**src/rtl/axil_read_handler.sv**
```systemverilog
// axil_read_handler: AXI4-Lite read master, one AR/R transaction in flight for the HLS datapath.
// Latency: start accept to read_valid is 3 cycles with a zero-wait slave; every output is a flop.
// Backpressure: start_read ignored while ready=0; waits on arready/rvalid unless AXIL_READ_TIMEOUT_EN arms a watchdog.
module axil_read_handler #(
  parameter int DATA_WIDTH     = 32,
  parameter int ADDR_WIDTH     = 5,
  parameter int TIMEOUT_CYCLES = 256
) (
  input  logic                  clk,
  input  logic                  rst,
  input  logic [ADDR_WIDTH-1:0] read_addr,
  input  logic                  start_read,
  output logic                  ready,
  output logic [DATA_WIDTH-1:0] read_data,
  output logic                  read_valid,
  output logic                  read_error,
  output logic [ADDR_WIDTH-1:0] s_axil_araddr,
  output logic [2:0]            s_axil_arprot,
  output logic                  s_axil_arvalid,
  input  logic                  s_axil_arready,
  input  logic [DATA_WIDTH-1:0] s_axil_rdata,
  input  logic [1:0]            s_axil_rresp,
  input  logic                  s_axil_rvalid,
  output logic                  s_axil_rready
);

  typedef enum logic [1:0] {IDLE = 2'd0, ADDR = 2'd1, DATA = 2'd2} state_t;

  state_t state, state_nxt;
  logic   accept, ar_done, r_done, abort;

  if (TIMEOUT_CYCLES < 1) begin : g_bad_timeout
    $error("TIMEOUT_CYCLES must be at least 1");
  end

  assign accept  = (state == IDLE) && start_read;
  assign ar_done = (state == ADDR) && s_axil_arready;
  assign r_done  = (state == DATA) && s_axil_rvalid;

`ifdef AXIL_READ_TIMEOUT_EN
  localparam int CW = $clog2(TIMEOUT_CYCLES + 1);
  localparam logic [CW-1:0] TO_LAST = CW'(TIMEOUT_CYCLES - 1);

  logic [CW-1:0] wd_cnt;

  // Abort fires on the edge the count reaches TIMEOUT_CYCLES; a real response on that edge still wins.
  assign abort = (state != IDLE) && (wd_cnt == TO_LAST) && !r_done;

  always_ff @(posedge clk or negedge rst) begin
    if (!rst) begin
      wd_cnt <= '0;
    end else if (accept) begin
      wd_cnt <= '0;
    end else if (state != IDLE) begin
      wd_cnt <= wd_cnt + 1'b1;
    end
  end
`else
  assign abort = 1'b0;
`endif

  always_ff @(posedge clk or negedge rst) begin
    if (!rst) begin
      state <= IDLE;
    end else begin
      state <= state_nxt;
    end
  end

  always_comb begin
    state_nxt = state;
    case (state)
      IDLE:    if (accept)  state_nxt = ADDR;
      ADDR:    if (ar_done) state_nxt = DATA;
      DATA:    if (r_done)  state_nxt = IDLE;
      default: state_nxt = IDLE;
    endcase
    if (abort) state_nxt = IDLE;
  end

  // Handshake outputs decode the next state so they change on the same edge as the state.
  always_ff @(posedge clk or negedge rst) begin
    if (!rst) begin
      ready          <= 1'b1;
      s_axil_arvalid <= 1'b0;
      s_axil_rready  <= 1'b0;
      read_valid     <= 1'b0;
      read_error     <= 1'b0;
      read_data      <= '0;
      s_axil_araddr  <= '0;
    end else begin
      ready          <= (state_nxt == IDLE);
      s_axil_arvalid <= (state_nxt == ADDR);
      s_axil_rready  <= (state_nxt == DATA);
      read_valid     <= r_done || abort;
      if (accept) begin
        s_axil_araddr <= read_addr;
      end
      if (r_done) begin
        read_data  <= s_axil_rdata;
        read_error <= (s_axil_rresp != 2'b00);
      end else if (abort) begin
        read_data  <= '0;
        read_error <= 1'b1;
      end
    end
  end

  assign s_axil_arprot = 3'b000;

endmodule

```
**config.mk**
```make
export PLATFORM = asap7
export DESIGN_NAME = axil_read_handler
export DESIGN_NICKNAME = d
export VERILOG_FILES = /design/src/rtl/axil_read_handler.sv
export SDC_FILE = /design/constraint.sdc
export NUM_CORES = 1
export LEC_CHECK = 0
export BUFFER_PORTS_ARGS = -buffer_cell BUFx2_ASAP7_75t_R
export CAP_MARGIN = 20
export CORE_MARGIN = 2
export CORE_UTILIZATION = 52
export CORNER = BC
export CTS_BUF_LIST = BUFx16f_ASAP7_75t_R
export DETAILED_ROUTE_END_ITERATION = 7
export PLACE_DENSITY = 0.84
export SLEW_MARGIN = 20
export SYNTH_ARGS = -nofsm -noshare
export SYNTH_HDL_FRONTEND = slang
export SYNTH_SLANG_ARGS = --single-unit
export TNS_END_PERCENT = 10
```
**constraint.sdc**
```tcl
# times in ps, capacitances in fF
create_clock -name clk -period 310 [get_ports clk]
set_input_delay 62 -clock clk [delete_from_list [all_inputs] [get_ports clk]]
set_output_delay 62 -clock clk [all_outputs]
set_load 1 [all_outputs]
```
**asap7_excerpts/config.mk**
```make
# From asap7/config.mk (excerpt)
# A value set with ?= is a default, which the design's own settings replace.
export DONT_USE_CELLS          = *x1p*_ASAP7* *xp*_ASAP7*
export DONT_USE_CELLS          += SDF* ICG*
export PLACE_DENSITY ?= 0.60
export MIN_ROUTING_LAYER       ?= M2
export MIN_CLK_ROUTING_LAYER   ?= M4
export MAX_ROUTING_LAYER       ?= M7
```
**asap7_excerpts/tech.lef**
```lef
# From asap7/lef/asap7_tech_1x_201209.lef (excerpt)
LAYER M2
  TYPE ROUTING ;
  DIRECTION HORIZONTAL ;
  WIDTH 0.018 ;
  PITCH 0.045 0.036 ;
END M2
LAYER M3
  TYPE ROUTING ;
  DIRECTION VERTICAL ;
  PITCH 0.036 ;
  WIDTH 0.018 ;
END M3
LAYER M4
  TYPE ROUTING ;
  DIRECTION HORIZONTAL ;
  PITCH 0.048 ;
  WIDTH 0.024 ;
END M4
LAYER M5
  TYPE ROUTING ;
  DIRECTION VERTICAL ;
  PITCH 0.048 ;
  WIDTH 0.024 ;
END M5
LAYER M6
  TYPE ROUTING ;
  DIRECTION HORIZONTAL ;
  PITCH 0.064 ;
  WIDTH 0.032 ;
END M6
LAYER M7
  TYPE ROUTING ;
  DIRECTION VERTICAL ;
  PITCH 0.064 ;
  WIDTH 0.032 ;
  TYPE ROUTING ;
  DIRECTION VERTICAL ;
END M7
# From asap7/lef/asap7sc7p5t_28_R_1x_220121a.lef (excerpt)
SITE asap7sc7p5t
  CLASS CORE ;
  SIZE 0.054 BY 0.270 ;
END asap7sc7p5t
```
**asap7_excerpts/setRC.tcl**
```tcl
# From asap7/setRC.tcl (excerpt)
# kohm/um and fF/um, for estimates until the routed wires are extracted.
set_layer_rc -layer M2 -resistance 4.62311E-02 -capacitance 1.84542E-01
set_layer_rc -layer M3 -resistance 3.63251E-02 -capacitance 1.53955E-01
set_layer_rc -layer M4 -resistance 2.03083E-02 -capacitance 1.89434E-01
set_layer_rc -layer M5 -resistance 1.93005E-02 -capacitance 1.71593E-01
set_layer_rc -layer M6 -resistance 1.18619E-02 -capacitance 1.76146E-01
set_layer_rc -layer M7 -resistance 1.25311E-02 -capacitance 1.47030E-01
set_wire_rc -signal -resistance 3.23151E-02 -capacitance 1.73323E-01
set_wire_rc -clock -resistance 5.13971E-02 -capacitance 1.44549E-01
```
**asap7_excerpts/cells.lib**
```liberty
/* Excerpt of the cell library that the flow read, with its values unchanged. Cells: for some kinds
   of gate, the type with the most instances after synthesis (run 1). Some cells of the worst setup
   path after layout (run 1) are included. Some of that path's arcs have their delay table, with
   only the index points near the path's slews and loads. Further tables are examples, with their
   first few index points only. All files have the units and conditions of the first. Everything
   else is left out. */
/* asap7/lib/NLDM/asap7sc7p5t_AO_RVT_FF_nldm_211120.lib.gz */
library (asap7sc7p5t_AO_RVT_FF_nldm_211120) {
  delay_model : table_lookup;
  capacitive_load_unit (1,ff);
  leakage_power_unit : "1pW";
  time_unit : "1ps";
  voltage_unit : "1V";
  nom_temperature : 0;
  nom_voltage : 0.77;
  operating_conditions (PVT_0P77V_0C) {
    process : 1;
    temperature : 0;
    voltage : 0.77;
  }
  cell (AO21x1_ASAP7_75t_R) {
    area : 0.08748;
    leakage_power () {
      value : 82.0151;
    }
    pin (Y) {
      direction : output;
      function : "(A1 * A2) + (B)";
    }
    pin (A1) {
      direction : input;
      capacitance : 0.620008;
    }
    pin (A2) {
      direction : input;
      capacitance : 0.634173;
    }
    pin (B) {
      direction : input;
      capacitance : 0.634463;
    }
  }
}
/* asap7/lib/NLDM/asap7sc7p5t_INVBUF_RVT_FF_nldm_220122.lib.gz */
library (asap7sc7p5t_INVBUF_RVT_FF_nldm_211120) {
  lu_table_template (delay_template_7x7_x1) {
    variable_1 : input_net_transition;
    variable_2 : total_output_net_capacitance;
  }
  cell (BUFx2_ASAP7_75t_R) {
    area : 0.0729;
    pin (Y) {
      direction : output;
      function : "A";
      timing () {
        related_pin : "A";
        timing_sense : positive_unate;
        timing_type : combinational;
        cell_rise (delay_template_7x7_x1) {
          index_1 ("20, 40, 80");
          index_2 ("1.44, 2.88");
          values ( \
            "17.1077, 19.4002", \
            "20.8177, 23.184", \
            "25.6039, 28.1015" \
          );
        }
      }
    }
    pin (A) {
      direction : input;
      capacitance : 0.577042;
    }
  }
  cell (BUFx3_ASAP7_75t_R) {
    area : 0.08748;
    pin (Y) {
      direction : output;
      function : "A";
      timing () {
        related_pin : "A";
        timing_sense : positive_unate;
        timing_type : combinational;
        cell_rise (delay_template_7x7_x1) {
          index_1 ("10, 20");
          index_2 ("23.04, 46.08, 92.16");
          values ( \
            "33.2555, 53.6453, 94.3518", \
            "35.9459, 56.3511, 97.0527" \
          );
        }
      }
    }
    pin (A) {
      direction : input;
      capacitance : 0.693513;
    }
  }
  cell (INVx1_ASAP7_75t_R) {
    area : 0.04374;
    leakage_power () {
      value : 32.6162;
    }
    pin (Y) {
      direction : output;
      function : "!A";
      timing () {
        related_pin : "A";
        timing_sense : negative_unate;
        timing_type : combinational;
        cell_rise (delay_template_7x7_x1) {
          index_1 ("40, 80");
          index_2 ("0.72, 1.44, 2.88");
          values ( \
            "11.5826, 15.3862, 21.4407", \
            "15.5679, 20.7902, 28.861" \
          );
        }
      }
    }
    pin (A) {
      direction : input;
      capacitance : 0.683716;
    }
  }
}
/* asap7/lib/NLDM/asap7sc7p5t_SEQ_RVT_FF_nldm_220123.lib */
library (asap7sc7p5t_SEQ_RVT_FF_nldm_220123) {
  lu_table_template (delay_template_7x7) {
    variable_1 : input_net_transition;
    variable_2 : total_output_net_capacitance;
  }
  power_lut_template (passive_power_template_7x1) {
    variable_1 : input_transition_time;
  }
  cell (DFFASRHQNx1_ASAP7_75t_R) {
    area : 0.37908;
    leakage_power () {
      value : 190.671;
    }
    pin (QN) {
      direction : output;
      function : "IQN";
      timing () {
        related_pin : "CLK";
        timing_sense : non_unate;
        timing_type : rising_edge;
        cell_fall (delay_template_7x7) {
          index_1 ("5, 10");
          index_2 ("2.88, 5.76, 11.52");
          values ( \
            "46.7566, 56.3899, 71.9257", \
            "48.2945, 57.9249, 73.4601" \
          );
        }
      }
    }
    pin (CLK) {
      direction : input;
      capacitance : 0.503152;
      internal_power () {
        when : "(!D * !RESETN * !SETN * !QN)";
        rise_power (passive_power_template_7x1) {
          index_1 ("5, 10, 20");
          values ( \
            "0.3345, 0.32966, 0.324972" \
          );
        }
      }
    }
    pin (D) {
      direction : input;
      capacitance : 0.623429;
    }
    pin (RESETN) {
      direction : input;
      capacitance : 0.802909;
    }
    pin (SETN) {
      direction : input;
      capacitance : 1.16446;
    }
    ff (IQN,IQNN) {
      clear : "!SETN";
      clocked_on : "CLK";
      next_state : "!D";
      preset : "!RESETN";
    }
  }
}
```
# After elaboration in Yosys (flattened, before gate mapping)

Index checks and enable logic that the tools add are counted.

ROM bits: 0
Memories kept: 0
Input bits: 44
Output and inout bits: 45
Bits in writable memories: 0
Bits in latches: 0
Flip-flop bits (word level): 44

Reduce and logical (&&, ||, !) cells: 6
Add/subtract/negate cells: 0
Equality and inequality tests: 4
Order comparisons: 0
Divide/modulo/power cells: 0
Muxes and demuxes: 6
Bitwise gates (word level): 0
Multiply operators: 0
Shift-type cells: 0

Operators with widths:

| cell                                                                  | count |
|---|---|
| 32-bit two-way mux                                                    | 1 |
| 2-bit two-way mux                                                     | 3 |
| 2-bit one-hot mux with 3 select lines                                 | 1 |
| 2-bit by 1-bit equality test with 1-bit output, second input constant | 2 |
| 2-bit equality test, second input constant                            | 2 |
| 2-bit zero test                                                       | 2 |
| 1-bit logical AND                                                     | 3 |
| 2-bit nonzero test                                                    | 1 |
| 1-bit two-way mux                                                     | 1 |

# Logic depth before layout (Yosys ltp)

Gate-level depths: netlist (run 1).

Depth after elaboration: 5
Depth in mapped cells: 5
Depth with buffers taken out: 4

# Worst setup path before layout (run 1)

No wires, ideal clock.

Path type: register -> output
Start point: reg s_axil_rready
End point: out s_axil_rready
Data arrival time: 97.3 ps
Setup slack: 150.7 ps
Cell stages (with the launch flop): 3
Path buffers: 1
Cells stage by stage: DFFASRHQNx1 > INVx1 > BUFx3

RTL lines:

| item                   | line | RTL |
|---|---|---|
| start, declared        | 24   | `output logic s_axil_rready` |
| start signal, assigned | 94   | `s_axil_rready <= (state_nxt == DATA);` |

No word-level cell between the ends.

# Final worst setup path (run 1)

Start point: reg s_axil_rready
End point: out s_axil_rready

No word-level cell between the ends.

# Use of the excerpt's cells after synthesis (run 1)

Instances and area:

| library cell     | count | total area (um^2) |
|---|---|---|
| INVx1            | 43    | 1.881 |
| DFFASRHQNx1      | 42    | 15.921 |
| AO21x1           | 35    | 3.062 |
| BUFx2            | 12    | 0.875 |
| BUFx3            | 1     | 0.087 |
| other types (14) | 57    | 5.599 |
| total            | 190   | 27.425 |

# Worst setup path after layout (run 1), arc by arc

Loads are pin plus wire capacitance. Wire resistance can move a delay away from a plain table lookup.

Path type: register -> output
Clock arrival at the launching flip-flop: 31.4 ps

Arc by arc:

| library cell | pins      | transitions  | wire delay to the input (ps) | slew at the input (ps) | load (fF) | cell delay (ps) | output arrival (ps) |
|---|---|---|---|---|---|---|---|
| DFFASRHQNx1  | CLK -> QN | rise -> fall | 0.0                          | 8.8                    | 6.09      | 58.1            | 89.5 |
| INVx1        | A -> Y    | fall -> rise | 0.7                          | 43.4                   | 0.71      | 11.8            | 102.0 |
| BUFx3        | A -> Y    | rise -> rise | 0.0                          | 13.9                   | 25.78     | 35.3            | 137.3 |
| BUFx2        | A -> Y    | rise -> rise | 2.7                          | 58.4                   | 1.21      | 22.6            | 162.6 |

Data arrival time: 162.7 ps
Required time: 248.0 ps
Setup slack: 85.3 ps

==> flow_summary.toml, run 1 <==
[clocking]
hold_buffers = 0
htree_num_levels = 2
cts_sinks = 42
clk_pin_slew_ps = 9
clockBufferDepth = 2
clock_latency_ps = 31
cts_resized = 0
tritoncts = "built"
cts_buffers = 5
root_buffer = "BUFx16f"
cts_setup_buffers = 0

[placement]
dpl.hpwl_um = 521
place_congestion = 0.538
io_buffers = 85

[yosys]
synth-seq-cells = 42
ys_seq_area_share_pct = 58.1
ys_warn_count = 1
syn_area_per_cell_um2 = 0.144
syn_inst = 190
synthDistinctLibCells = 19
syn_area_um2 = 27.4

[worst_setup_path]
crit_arrival_ps = 163
crit_path_cell_trace = "INVx1 > BUFx3 > BUFx2"
crit_fanout = 32
r2r_setup_slack_ps = 132
reg2reg_from = "state[0]"
cp.required_ps = 248
crit_type = "reg2out"
r2r_end = "s_axil_araddr[0]"
cp-start-kind = "flip-flop"
r2r_cells = 4
worst_path_max_delay_cell = "DFFASRHQNx1"
worst-path-stages = 3
crit_start = "s_axil_rready"
endpoint = "s_axil_rready"
crit_path_end_kind = "primary output"
path_delay_family = "buffers and inverters"
critPathBufInv = 3
cpPeakStageDelay_ps = 58

[pwr]
p_leak_nw = 16.2
p_total_mw = 1.01
ir_drop_uv = 6180
power.density_nw_per_um2 = 27000

[global_route]
grt_max_degree = 43
gr-total-overflow = 0
track_usage_pct = 6.35
first_global_vias = 2005
grt_pass1_wl_mm = 1.02

[routing]
drc = 0
wl_per_cell_um = 1.82
via_per_inst = 5.95
drt_pass1_iterations = 2
totalWireLength_um = 662
drt_iter0_drc = 91
antenna_left = 0
vias = 2160

[finish]
antenna_cells = 0
area_growth_pct = 36.9
fillers = 294
register_area_um2 = 15.9
multi_input_area_um2 = 7.93
layout_commonest_cell = "BUFx2"
final_cell_mix = "BUFx2, INVx1, DFFASRHQNx1, TIEHIx1, AO21x1"
fin_nets = 354
drive_above_1_share_pct = 33.4

[sta]
final_hold_viol_count = 0
slew_viol_final = 0
rsz0062_at_grt = "false"
fmax_mhz = 4450
fin_crit_ps = 225
report.final.setup_viol = 0
setup_tns_ps = 0
finalCritPeriodShare_pct = 72.5
maxSlewHeadroom_pct = 58.7
max_slew.worst_pin.slew_ps = 132
fin_skew_ps = 2.01

[worst_hold_path]
whs_path_depth = 2
hp-class = "in2reg"

[floorplan]
start_util_pct = 54.4
die_width_um = 11.3
die_area_um2 = 127
row_count = 26
core_um2 = 50.4
chipHeight_um = 11.3
num_io_pins = 89

[outcome]
outcome = "complete, no violations"

[flow_run]
drv_cap = 0
==> power by group <==
group          internal [mW]  total [mW]  switching, mW
logic                  0.198       0.409          0.211
registers              0.332       0.371         0.0397
clock network          0.151       0.233         0.0826
total                  0.680        1.01          0.333
==> cell families (layout without fill, tap and decap cells) <==
| group | count (synthesis) | in the layout | synth area share, % |
|---|---|---|---|
| flops | 42 | 42 | 58.1 |
| simple gates | 44 | 44 | 15.9 |
| other cells | 2 | 45 | 0.319 |
| buf+inv | 62 | 140 | 12.7 |
| compound gates | 40 | 40 | 13.0 |
==> sequential cells by signal, indices dropped and copies added (netlist names) <==
signal,cells
read_data,32
s_axil_araddr,5
read_error,1
read_valid,1
ready,1
s_axil_rready,1
state,1
==> per-layer routing <==
| metal | vias to the layer above | track usage [%] | wire, um |
|---|---|---|---|
| M7 | - | 0 | 0 |
| M3 | 197 | 11.7 | 294 |
| M2 | 1101 | 12.7 | 209 |
| M5 | 0 | 3.56 | 59 |
| M4 | 51 | 3.46 | 98 |
| M1 | 811 | - | - |
| M6 | 0 | 0 | 0 |
==> worst register-to-register path, stage by stage, from the launching register on <==
cell and delay (ps):
DFFASRHQNx1 49, BUFx3 39, AND3x1 51, NOR2x1 16
AO21x1 18
==> cells in the mapped netlist, drive strengths merged <==
master,count,area (um^2)
OR5,1,0.117
AO21,35,3.06
DFFASRHQN,42,15.9
TIEHI,1,0.0437
OR2,1,0.0875
OA21,5,0.510
BUF,17,1.46
OR4,2,0.204
AND3,3,0.262
INV,45,2.03
OR3,1,0.102
NOR2,6,0.525
AND4,30,3.06
TIELO,1,0.0437
==> layout make-up <==
type,instances,area share [%]
timing repair buffer,87,17.0
inverter,45,5.40
tap,52,4.04
multi-input combinational,84,21.1
clock buffer,5,4.27
tie,45,5.24
sequential,42,42.4
clock inverter,3,0.544
==> worst min-delay path by stage <==
stage / startpoint / to / slack [ps]
2_1_floorplan: rst / ready / 36
3_3_place_gp: read_data[1] / read_data[1] / 48
3_5_place_dp: read_data[19] / read_data[19] / 48
4_1_cts: read_addr[1] / s_axil_araddr[1] / 44
5_1_grt: read_addr[4] / s_axil_araddr[4] / 44
6_report: read_addr[1] / s_axil_araddr[1] / 45
==> through the flow <==
step                      cell area (um^2)  hold slack (ps)  utilization [%]  std cells  worst slack, ps
after detailed placement              35.7             47.6             70.9        355             68.1
after global placement                35.7             47.6             70.9        355             69.4
after floorplan                       29.3             36.2                -        233              151
after CTS                             37.5             44.0             74.5        363             85.9
final                                 37.5             44.5             74.5        363             85.3
after global routing                  37.5             43.8             74.5        363             80.2
No activity file was read; power rests on OpenSTA's default activity.
==> run 2, diff against run 1 <==
- CORE_UTILIZATION: 52 -> 49
- PLACE_DENSITY: 0.84 -> 0.8
- clock period: 310 -> 220 ps (I/O delays scaled with it)
==> run 2 against run 1 <==
Against the previous run:
- worst setup slack got worse by 53 ps
- first-iteration DRC count is 30% lower
- clock power rose by 39%
- sequential power grew 41%
- critical path type is now reg2reg
- critical endpoint is now read_data[29]
- largest power group unchanged
- highest routed layer unchanged
==> flow_summary.toml, run 2 (same netlist as run 1, synthesis figures left out) <==
[clocking]
cts_resized = 0
clockBufferDepth = 2
htree_num_levels = 2
clock_latency_ps = 32
clk_pin_slew_ps = 8
tritoncts = "built"
hold_buffers = 0
cts_buffers = 5
cts_sinks = 42
cts_setup_buffers = 0
root_buffer = "BUFx16f"

[floorplan]
die_area_um2 = 132
num_io_pins = 89
row_count = 27
die_width_um = 11.5
core_um2 = 53.9
chipHeight_um = 11.5
start_util_pct = 50.9

[worst_setup_path]
cp.required_ps = 237
crit_arrival_ps = 204
cpPeakStageDelay_ps = 58
crit_fanout = 25
crit_start = "s_axil_rready"
cp-start-kind = "flip-flop"
worst_path_max_delay_cell = "DFFASRHQNx1"
crit_type = "reg2reg"
reg2reg_from = "s_axil_rready"
crit_path_end_kind = "flip-flop"
crit_path_cell_trace = "INVx1 > BUFx3 > AND4x1 > AO21x1"

[placement]
place_congestion = 0.537
dpl.hpwl_um = 540
io_buffers = 85

[finish]
final_cell_mix = "BUFx2, INVx1, DFFASRHQNx1, TIEHIx1, AO21x1"
area_growth_pct = 37.9
drive_above_1_share_pct = 33.8
largestRegisters = "read_data (32), s_axil_araddr (5)"
antenna_cells = 0
fillers = 286
largest_register_ff_count = 32
top_register = "read_data"
layout_commonest_cell = "BUFx2"
fin_nets = 357

[global_route]
track_usage_pct = 6.30
grt_max_degree = 34
grt_pass1_wl_mm = 1.08
gr-total-overflow = 0
first_global_vias = 2021

[sta]
fmax_mhz = 5340
slew_viol_final = 0
maxSlewHeadroom_pct = 72.1
rsz0062_at_grt = "false"
setup_tns_ps = 0
finalCritPeriodShare_pct = 85.1
report.final.setup_viol = 0
fin_crit_ps = 187
final_hold_viol_count = 0
max_slew.worst_pin.slew_ps = 89.3
fin_skew_ps = 2.09

[worst_hold_path]
hp-class = "in2async"

[pwr]
power.density_nw_per_um2 = 37700
p_leak_nw = 16.4
p_total_mw = 1.42
ir_drop_uv = 9070

[routing]
drt_pass1_iterations = 3
antenna_left = 0
via_per_inst = 5.84
totalWireLength_um = 685
vias = 2148
wl_per_cell_um = 1.86
drt_iter0_drc = 64
drc = 0

[flow_run]
drv_cap = 0

[outcome]
outcome = "complete, no violations"
-- run 2: cell count changes in the layout (fill, tap and decap cells not counted), sizes merged --
| cell | delta |
|---|---|
| BUF | +3 |
-- run 2: layout make-up --
type                            count  area (um^2)  area share [%]
Inverter                           45         2.03            5.36
Clock inverter                      3        0.160           0.424
Tap cell                           54         1.57            4.16
Multi-Input combinational cell     84         7.93            21.0
Sequential cell                    42         15.9            42.1
Clock buffer                        5         1.60            4.24
Timing Repair Buffer               90         6.63            17.5
Tie cell                           45         1.97            5.20
-- run 2: critical path: cells and delay by family (launching register included) --
family,cells,cell delay [ps]
buf+inv,2,65
simple gates,1,29
flops,1,58
compound gates,1,13
-- run 2: layer usage --
layer,GRT usage (%),routed length [um]
M6,0,0
M5,2.98,50
M4,3.67,96
M3,11.1,287
M2,13.4,251
M7,0,0
-- run 2: per-stage QoR --
step | util (%) | area (um^2) | hold slack, ps | instances | worst slack, ps
floorplan | - | 29.3 | 18.2 | 233 | 70.4
global placement | 66.9 | 36.1 | 47.6 | 360 | 43.0
detailed placement | 66.9 | 36.1 | 47.5 | 360 | 38.4
CTS | 70.1 | 37.8 | 26.2 | 368 | 34.4
global route | 70.1 | 37.8 | 24.0 | 368 | 27.5
finish | 70.1 | 37.8 | 24.1 | 368 | 32.8
-- run 2: worst paths after layout --
check	end	slack, ps	depth (start not counted)
hold reg to reg	read_data[10]	48	2
hold / removal	s_axil_araddr[0]	24	1
setup / recovery	read_data[29]	33	4
setup reg to reg	read_data[29]	33	4
min in group clk	s_axil_araddr[0]	27	2
max in group asynchronous	read_data[30]	131	2
-- run 2: where the power goes --
group	internal [mW]	total, mW	switching (mW)
clock	0.210	0.323	0.113
sequential	0.467	0.522	0.0549
combinational	0.281	0.579	0.298
==> run 3, diff against run 2 <==
- CTS_BUF_LIST: BUFx16f_ASAP7_75t_R -> BUFx4_ASAP7_75t_R BUFx8_ASAP7_75t_R BUFx16f_ASAP7_75t_R
==> run 3 against run 2 <==
Against the previous run:
- global-route usage is essentially flat
- hold slack lost 12 ps
- first-iteration DRC count shrank 13%
- critical path depth shrank 2
- cell count is the same
- register-to-register slack is essentially flat
- design area shrank 2.4%
- count of clock-buffer cells in the layout grew 2
- worst setup slack lost 10 ps
- critical path type is now reg2out
- critical endpoint is now s_axil_rready
==> flow_summary.toml, run 3 (same netlist as run 1, synthesis figures left out) <==
[finish]
fin_nets = 357
area_growth_pct = 34.6
finalNonFillerCells = 368
fillers = 292
layout_commonest_cell = "BUFx2"
largestRegisters = "read_data (32), s_axil_araddr (5)"
register_area_um2 = 15.9
largest_register_ff_count = 32
antenna_cells = 0
final_cell_mix = "BUFx2, INVx1, DFFASRHQNx1, TIEHIx1, AO21x1"
design_area_um2 = 36.9
top_register = "read_data"
multi_input_area_um2 = 7.93
drive_above_1_share_pct = 34.1

[floorplan]
num_io_pins = 89
die_area_um2 = 132
start_util_pct = 50.9
chipHeight_um = 11.5
core_um2 = 53.9
row_count = 27
die_width_um = 11.5

[routing]
antenna_left = 0
m3_length_um = 285
routed-wl-m4_um = 101
wl_per_cell_um = 1.86
vias = 2160
drt_iter0_drc = 56
totalWireLength_um = 683
drt_pass1_iterations = 3
via_per_inst = 5.87
drt-m2-wl_um = 245
drc = 0

[sta]
slew_viol_final = 0
setup_tns_ps = 0
fin_skew_ps = 1.37
max_slew.worst_pin.slew_ps = 88.8
finalCritPeriodShare_pct = 89.9
final_hold_viol_count = 0
fmax_mhz = 5060
maxSlewHeadroom_pct = 72.2
report.final.setup_viol = 0
rsz0062_at_grt = "false"
fin_crit_ps = 198

[clocking]
cts_buffers = 5
tritoncts = "built"
root_buffer = "BUFx4"
cts_resized = 0
cts_sinks = 42
clk_pin_slew_ps = 17
cts_setup_buffers = 0
hold_buffers = 0
htree_num_levels = 2
clockBufferDepth = 2
clock_latency_ps = 41

[worst_setup_path]
crit_path_end_kind = "primary output"
path_delay_family = "flip-flops"
crit_type = "reg2out"
cp-start-kind = "flip-flop"
critPathBufInv = 2
cp.required_ps = 176
worst_path_max_delay_cell = "DFFASRHQNx1"
crit_path_cell_trace = "INVx1 > BUFx2"
crit_arrival_ps = 154
cpPeakStageDelay_ps = 60
crit_fanout = 8

[global_route]
grt_max_degree = 34
track_usage_pct = 6.32
grt_pass1_wl_mm = 1.08
grt.m3_usage_pct = 11.0
gr-total-overflow = 0
grt_util_m4_pct = 3.82
grt_use_m2_pct = 13.5
gr-max-usage-layer = "M2"
first_global_vias = 1992

[pwr]
swShare_pct = 34.7
pwr-share-comb_pct = 45.4
internal_power_uw = 831
p_total_mw = 1.27
clockPowerShare_pct = 13.8
power.switching_uw = 442
power.density_nw_per_um2 = 34500
p_leak_nw = 15.3
ir_drop_uv = 6730
power_frac_seq_pct = 40.7

[placement]
dpl.hpwl_um = 540
place_congestion = 0.537
io_buffers = 85
place_area_um2 = 36.1
dp.cells = 360

[worst_hold_path]
hp-class = "in2async"

[outcome]
outcome = "complete, no violations"

[flow_run]
drv_cap = 0
-- run 3: cell type report --
type / count / share of cell area (%)
flip-flops and latches: 42 / 43.1
multi-input cells: 84 / 21.5
repair buffers: 90 / 18.0
inverters: 45 / 5.49
tie cells: 45 / 5.33
well taps: 54 / 4.27
clock buffers: 7 / 2.13
clock inverters: 1 / 0.158
-- run 3: power by group through the flow --
stage	clock network (mW)	logic, mW	registers, mW
2_1_floorplan	0	0.402	0.519
3_3_place_gp	0	0.580	0.524
3_5_place_dp	0	0.585	0.528
4_1_cts	0.178	0.588	0.519
5_1_grt	0.185	0.617	0.525
6_report	0.176	0.578	0.519
-- run 3: path summary, 6_finish.rpt --
kind	to	from	depth (start not counted)	slack, ps
worst min-delay path	s_axil_araddr[0]	rst	1	12
worst max register to register	read_data[27]	s_axil_rready	4	34
min in group clk	s_axil_araddr[3]	read_addr[3]	2	14
max in group asynchronous	read_data[27]	rst	2	145
worst min register to register	read_data[10]	read_data[10]	2	48
worst max-delay path	s_axil_rready	s_axil_rready	2	22
-- run 3: through the flow --
| step | utilization (%) | hold WS [ps] | worst slack (ps) |
|---|---|---|---|
| after floorplan | - | 18.2 | 70.4 |
| after global placement | 66.9 | 47.6 | 43.0 |
| after detailed placement | 66.9 | 47.5 | 38.4 |
| after CTS | 68.4 | 13.7 | 22.2 |
| after global routing | 68.4 | 11.9 | 16.6 |
| final | 68.4 | 12.1 | 22.3 |
-- run 3: per-layer routing --
metal  vias to the layer above  part of all wire (%)
M6                           0                     0
M1                         817                     -
M3                         190                    42
M7                           -                     0
M4                          47                    15
M5                           0                   7.3
M2                        1106                    36
